`src/rtl/ddr_cmd_decoder.sv`:
```
// ddr_cmd_decoder: turns one rank's raw DDR4 command/address pins into
// registered one-cycle per-bank and rank-wide strobes, and tracks open
// banks, per-bank active rows and the rank power state driven by CKE.
// There is no valid/ready handshake: a command is consumed on the edge
// where it is sampled and every result appears exactly one cycle later.
module ddr_cmd_decoder #(
  parameter  int BGWIDTH   = 2,
  parameter  int BAWIDTH   = 2,
  parameter  int ADDRWIDTH = 17,
  localparam int BIW       = BGWIDTH + BAWIDTH,
  localparam int NB        = 1 << BIW
) (
  input  logic                 clk,
  input  logic                 rst,
  input  logic                 cke,
  input  logic                 cs_n,
  input  logic                 act_n,
  input  logic [BGWIDTH-1:0]   bg,
  input  logic [BAWIDTH-1:0]   ba,
  input  logic [ADDRWIDTH-1:0] A,
  output logic [NB-1:0]        ACT,
  output logic [NB-1:0]        RD,
  output logic [NB-1:0]        RDA,
  output logic [NB-1:0]        WR,
  output logic [NB-1:0]        WRA,
  output logic [NB-1:0]        PR,
  output logic [NB-1:0]        PRA,
  output logic                 REF,
  output logic                 SRF,
  output logic                 PD,
  output logic                 PDX,
  output logic                 CKEH,
  output logic                 CKEL,
  output logic                 MRW,
  output logic [BIW-1:0]       bankidx,
  output logic [ADDRWIDTH-1:0] rowaddr,
  output logic [9:0]           coladdr,
  output logic [NB-1:0]        openbanks,
  output logic [1:0]           pstate,
  output logic                 cmd_err
);

  typedef enum logic [1:0] {
    PS_ACTIVE  = 2'd0,
    PS_PWRDN   = 2'd1,
    PS_SELFREF = 2'd2
  } pstate_t;

  // Registered state and outputs
  pstate_t              r_state;
  logic                 r_cke_q;
  logic [NB-1:0]        r_act, r_rd, r_rda, r_wr, r_wra, r_pr, r_pra;
  logic                 r_ref, r_srf, r_pd, r_pdx, r_ckeh, r_ckel, r_mrw, r_err;
  logic [BIW-1:0]       r_bankidx;
  logic [ADDRWIDTH-1:0] r_rowaddr;
  logic [9:0]           r_coladdr;
  logic [NB-1:0]        r_openbanks;
  logic [ADDRWIDTH-1:0] r_row [NB];

  // Decode helpers
  logic                 w_fall, w_rise, w_valid, w_idle, w_is_ref;
  logic [2:0]           w_op;
  logic [BIW-1:0]       w_bank;

  // Power FSM next-state / pulses
  pstate_t              w_state_nxt;
  logic                 w_srf, w_pd, w_pdx, w_ckeh, w_ckel, w_pwr_err, w_exec;

  // Command decode next values
  logic [NB-1:0]        w_act, w_rd, w_rda, w_wr, w_wra, w_pr, w_pra;
  logic                 w_ref, w_mrw, w_cmd_err, w_row_we;
  logic [BIW-1:0]       w_bankidx_nxt;
  logic [ADDRWIDTH-1:0] w_rowaddr_nxt;
  logic [9:0]           w_coladdr_nxt;
  logic [NB-1:0]        w_open_nxt;

  // CKE edges are seen against the registered copy; a command is only
  // legal while the previous-cycle CKE was high.
  assign w_fall   = r_cke_q & ~cke;
  assign w_rise   = ~r_cke_q & cke;
  assign w_valid  = ~cs_n & r_cke_q;
  assign w_op     = A[ADDRWIDTH-1 -: 3];
  assign w_bank   = {bg, ba};
  assign w_idle   = ~w_valid | (act_n & (w_op == 3'b111));
  assign w_is_ref = w_valid & act_n & (w_op == 3'b001);

  // Power-state next-state logic; commands only execute in ACTIVE without a CKE fall
  always_comb begin
    w_state_nxt = r_state;
    w_srf       = 1'b0;
    w_pd        = 1'b0;
    w_pdx       = 1'b0;
    w_ckeh      = 1'b0;
    w_ckel      = 1'b0;
    w_pwr_err   = 1'b0;
    w_exec      = 1'b0;
    case (r_state)
      PS_ACTIVE: begin
        if (w_fall) begin
          w_ckel = 1'b1;
          if (w_is_ref && (r_openbanks == '0)) begin
            w_state_nxt = PS_SELFREF;
            w_srf       = 1'b1;
          end else begin
            // Any real command riding a CKE fall is dropped and flagged
            w_state_nxt = PS_PWRDN;
            w_pd        = 1'b1;
            w_pwr_err   = ~w_idle;
          end
        end else begin
          w_exec = 1'b1;
        end
      end
      PS_PWRDN: begin
        if (w_rise) begin
          w_state_nxt = PS_ACTIVE;
          w_pdx       = 1'b1;
          w_ckeh      = 1'b1;
        end
      end
      PS_SELFREF: begin
        if (w_rise) begin
          w_state_nxt = PS_ACTIVE;
          w_ckeh      = 1'b1;
        end
      end
      default: w_state_nxt = PS_ACTIVE;
    endcase
  end

  // Command decode and bank bookkeeping for the current cycle
  always_comb begin
    w_act         = '0;
    w_rd          = '0;
    w_rda         = '0;
    w_wr          = '0;
    w_wra         = '0;
    w_pr          = '0;
    w_pra         = '0;
    w_ref         = 1'b0;
    w_mrw         = 1'b0;
    w_cmd_err     = 1'b0;
    w_row_we      = 1'b0;
    w_bankidx_nxt = r_bankidx;
    w_rowaddr_nxt = r_rowaddr;
    w_coladdr_nxt = r_coladdr;
    w_open_nxt    = r_openbanks;
    if (w_exec && w_valid) begin
      if (!act_n) begin
        // ACT to an open bank is forwarded as-is (RowClone downstream)
        w_act[w_bank]      = 1'b1;
        w_open_nxt[w_bank] = 1'b1;
        w_row_we           = 1'b1;
        w_bankidx_nxt      = w_bank;
      end else begin
        case (w_op)
          3'b000: w_mrw = 1'b1;
          3'b001: begin
            if (r_openbanks != '0) w_cmd_err = 1'b1;
            else                   w_ref     = 1'b1;
          end
          3'b010: begin
            if (A[10]) begin
              w_pra      = '1;
              w_open_nxt = '0;
            end else begin
              w_pr[w_bank]       = 1'b1;
              w_open_nxt[w_bank] = 1'b0;
              w_bankidx_nxt      = w_bank;
            end
          end
          3'b100, 3'b101: begin
            if (r_openbanks[w_bank]) begin
              w_bankidx_nxt = w_bank;
              w_coladdr_nxt = A[9:0];
              w_rowaddr_nxt = r_row[w_bank];
              if (A[10]) w_open_nxt[w_bank] = 1'b0;
              case ({w_op[0], A[10]})
                2'b00:   w_wr[w_bank]  = 1'b1;
                2'b01:   w_wra[w_bank] = 1'b1;
                2'b10:   w_rd[w_bank]  = 1'b1;
                default: w_rda[w_bank] = 1'b1;
              endcase
            end else begin
              w_cmd_err = 1'b1;
            end
          end
          default: ;
        endcase
      end
    end
  end

  // Output, bookkeeping and power-state registers
  always_ff @(posedge clk) begin
    if (rst) begin
      r_state     <= PS_ACTIVE;
      r_cke_q     <= 1'b1;
      r_act       <= '0;
      r_rd        <= '0;
      r_rda       <= '0;
      r_wr        <= '0;
      r_wra       <= '0;
      r_pr        <= '0;
      r_pra       <= '0;
      r_ref       <= 1'b0;
      r_srf       <= 1'b0;
      r_pd        <= 1'b0;
      r_pdx       <= 1'b0;
      r_ckeh      <= 1'b0;
      r_ckel      <= 1'b0;
      r_mrw       <= 1'b0;
      r_err       <= 1'b0;
      r_bankidx   <= '0;
      r_rowaddr   <= '0;
      r_coladdr   <= '0;
      r_openbanks <= '0;
    end else begin
      r_state     <= w_state_nxt;
      r_cke_q     <= cke;
      r_act       <= w_act;
      r_rd        <= w_rd;
      r_rda       <= w_rda;
      r_wr        <= w_wr;
      r_wra       <= w_wra;
      r_pr        <= w_pr;
      r_pra       <= w_pra;
      r_ref       <= w_ref;
      r_srf       <= w_srf;
      r_pd        <= w_pd;
      r_pdx       <= w_pdx;
      r_ckeh      <= w_ckeh;
      r_ckel      <= w_ckel;
      r_mrw       <= w_mrw;
      r_err       <= w_cmd_err | w_pwr_err;
      r_bankidx   <= w_bankidx_nxt;
      r_rowaddr   <= w_rowaddr_nxt;
      r_coladdr   <= w_coladdr_nxt;
      r_openbanks <= w_open_nxt;
    end
  end

  // Per-bank active row storage, written by ACT
  always_ff @(posedge clk) begin
    if (rst) begin
      for (int i = 0; i < NB; i++) r_row[i] <= '0;
    end else if (w_row_we) begin
      r_row[w_bank] <= A;
    end
  end

  assign ACT       = r_act;
  assign RD        = r_rd;
  assign RDA       = r_rda;
  assign WR        = r_wr;
  assign WRA       = r_wra;
  assign PR        = r_pr;
  assign PRA       = r_pra;
  assign REF       = r_ref;
  assign SRF       = r_srf;
  assign PD        = r_pd;
  assign PDX       = r_pdx;
  assign CKEH      = r_ckeh;
  assign CKEL      = r_ckel;
  assign MRW       = r_mrw;
  assign cmd_err   = r_err;
  assign bankidx   = r_bankidx;
  assign rowaddr   = r_rowaddr;
  assign coladdr   = r_coladdr;
  assign openbanks = r_openbanks;
  assign pstate    = r_state;

endmodule

```
`config.mk`:
```
export PLATFORM = asap7
export DESIGN_NAME = ddr_cmd_decoder
export DESIGN_NICKNAME = d
export VERILOG_FILES = /design/src/rtl/ddr_cmd_decoder.sv
export SDC_FILE = /design/constraint.sdc
export NUM_CORES = 1
export LEC_CHECK = 0
export BUFFER_PORTS_ARGS = -buffer_cell BUFx4_ASAP7_75t_R
export CORE_MARGIN = 1
export CORE_UTILIZATION = 44
export CORNER = BC
export CTS_BUF_LIST = BUFx4_ASAP7_75t_R BUFx8_ASAP7_75t_R BUFx16f_ASAP7_75t_R
export DETAILED_ROUTE_END_ITERATION = 6
export PLACE_DENSITY = 0.61
export SYNTH_ARGS = -nofsm -noshare
export SYNTH_HDL_FRONTEND = slang
export SYNTH_SLANG_ARGS = --single-unit
```
`constraint.sdc`:
```
# times in ps, capacitances in fF
create_clock -name clk -period 320 [get_ports clk]
set_input_delay 32 -clock clk [delete_from_list [all_inputs] [get_ports clk]]
set_output_delay 32 -clock clk [all_outputs]
set_load 3 [all_outputs]
```
==> metrics <==
largest net degree at the start of global routing=120; # H-tree levels=1; Placer Congestion=roughly 0.57; Final min period=between 200 and 300 ps; cell family with most CP delay=simple AND/OR/NAND/NOR gates; clock sinks=427; XOR/XNOR Fraction of Synth Area=less than 1%; placed insts=2483; ys flop type=DFFHQNx1; synth cell count leaders=DFFHQNx1, INVx1, AND3x1; WS Path Type=reg -> reg; Critical Path Source=pstate[0]; Avg Vias per Cell=approximately 7.8; Flop pwr share=52.2%; PortBufs=194; top-count cell post-synth=DFFHQNx1; worst-path cell chain=INVx2, OR5x1, BUFx3, OR3x1, NOR2x2, AND4x1, AND2x2; Cell Int Power=a little under 3 mW; Crit path buffers/inverters=2; vias in the first global route=~18000; FILL cells=~3200; mapped cell area=around 280 um^2; final worst path period share=approximately 90%; switching power=approximately 950 uW; CP arrival=roughly 350 ps; Post-synth ARST share=0%; Max Buffers Root-to-Sink=3; TritonCTS clock tree=done; post-synthesis adder-cell area fraction=0%; multi-input logic area=126 um^2; Mapped Nets=approximately 2300; Crit Reg-Reg Startpoint=pstate[0]; worst vdd ir=~5.8 mV; total global routing overflow=0; initial drt markers=~500; HPWL Detailed=between 4 and 5 mm; Die W=27.4 um; slowest stage delay, CP=59 ps; Hold WC Path Type=in -> reg; #FFs+latches synth=427; DRT Pass-1 Iters=4; crit path max fanout=18; drt wl/cell=about 2.7 um; post-synthesis sequential area ratio=between 40% and 50%; Sw Share=approximately 24%; synth warn=1; setup repair after global routing missed its margin=no; cts repair resizes=0; Final Setup Violations=0; Combinational Power Share=around 8.6%; Die Y-Extent=between 20 and 30 um; Core Region=roughly 640 um^2; Die Area=753 um^2; via count=19999; Routed WL=roughly 6.9 mm; post-synthesis compound-gate area fraction=25.5%; register area=approximately 120 um^2; largest family of logic cells by synthesized area=compound AO/OA/AOI/OAI gates; total CTS buffers=24; Antenna Cells=0; area grow syn2layout=8.36%; Total GRT Usage=10.5%; Post-Syn Instances=2226; top-area cell type share of the netlist area=a little over two fifths; CP max-delay cell=AND4x1; final net count=roughly 2300; Area contributors post-synth=DFFHQNx1, OA211x2, OA21x2; WP data required=382 ps; Max Clock Freq=roughly 3500 MHz; final setup TNS=0 ps; residual DRC count=0; post-synthesis simple-gate area fraction=between 10% and 20%; Post-CTS Setup Bufs=0; share of layout cells above drive strength 1=35.8%; final hold vios=0; Clock Pin Slew Worst Setup and Hold Paths=about 15 ps; leading area contributor after synthesis=DFFHQNx1; clock power share=39.2%; Antenna Nets Post-Route=0; CP Launch Type=register; first-pass GRT wire length=a little over 10 mm; static leakage=between 200 and 250 nW; worst-margin pin slew=between 200 and 250 ps; Non-Filler Instances=2567; CTS root buf=BUFx8; Syn Area/Cell=~0.13 um^2; Worst-Skew Late Latency=between 70 and 80 ps; Pins Over Slew Limit=0; Rows=93; number of max-cap violations=0; Final Skew=9.69 ps; Worst Hold Launch=A[13]; Rel. slew slack=a little over a quarter; Cell variety after synth=35; status=finished, final reports clean; Starting Density=44.7%; Crit. End Element=register; # IOs=about 200; PwrDens=12600 nW/um^2
==> placed cells by master (no fill, tap or decap), types with 93 or more instances in the layout <==
cell      count
DFFHQNx1    427
INVx1       307
AND3x1      201
BUFx4       193
OA21x2      175
OA211x2     173
NAND2x1     166
OAI21x1     137
AO21x1      119
OR3x1        93
==> flip-flops by register name (all words and copies together) (netlist names) <==
signal	flops
CKEL	1
PD	1
PDX	1
RDA	16
RD	16
cmd_err	1
PR	16
openbanks	16
REF	1
rowaddr	17
ACT	16
PRA	1
r_cke_q	1
WR	16
CKEH	1
r_row	272
WRA	16
MRW	1
bankidx	4
pstate	2
SRF	1
coladdr	10
==> path summary, 6_finish.rpt <==
kind	endpoint	slack, ps	depth (start not counted)
worst max-delay path	RD[6]	31	7
worst min-delay path	r_row[2][13]	3	3
worst max register to register	RD[6]	31	7
worst min register to register	CKEH	44	1
==> area by class of cell <==
type / instances / area share (%)
repair buffers: 277 / 8.80
inverters: 319 / 4.61
clock inverters: 15 / 0.416
multi-input cells: 1267 / 40.9
well taps: 233 / 2.20
clock buffers: 29 / 2.78
flip-flops and latches: 427 / 40.3
==> kinds of logic after synthesis <==
family                 after synthesis
AO/OA/AOI/OAI                      663
XOR/XNOR                             1
buffers and inverters              532
flip-flops                         427
AND/OR/NAND/NOR                    603
==> metrics by stage <==
step / power (mW) / area (um^2) / hold slack (ps) / setup slack (ps) / util [%]
after floorplan: 2.37 / 285 / 35.6 / 65.4 / -
after global placement: 2.42 / 296 / 45.9 / 41.2 / 46.4
after detailed placement: 2.42 / 296 / 46.4 / 35.6 / 46.4
after CTS: 3.91 / 309 / 0.0440 / 36.2 / 48.4
after global routing: 3.97 / 309 / 0.272 / 25.3 / 48.4
final: 3.89 / 309 / 2.70 / 31.2 / 48.4
==> power by group through the flow <==
stage,sequential (mW),combinational (mW),clock [mW]
3_5_place_dp,2.10,0.321,0
5_1_grt,2.03,0.348,1.59
2_1_floorplan,2.10,0.268,0
4_1_cts,2.03,0.333,1.54
3_3_place_gp,2.10,0.320,0
6_report,2.03,0.335,1.53
==> per-layer routing <==
| layer | up-vias | wire, um | track usage, % | share of wire, % |
|---|---|---|---|---|
| M4 | 144 | 632 | 2.39 | 9.2 |
| M5 | 0 | 132 | 1.50 | 1.9 |
| M1 | 7560 | - | - | - |
| M3 | 1106 | 3190 | 20.5 | 46 |
| M7 | - | 0 | 0 | 0 |
| M2 | 11189 | 2910 | 27.0 | 42 |
| M6 | 0 | 0 | 0 | 0 |
==> worst min-delay path: stages <==
cell and delay (ps):
BUFx2 10, BUFx4 24, OA21x2 20
==> timing repair <==
action                                 4_1_cts  5_1_grt
setup endpoints to repair                    0        0
endpoints found under the hold margin      284        2
hold buffers                                38        2
No activity file was read; power rests on OpenSTA's default activity.
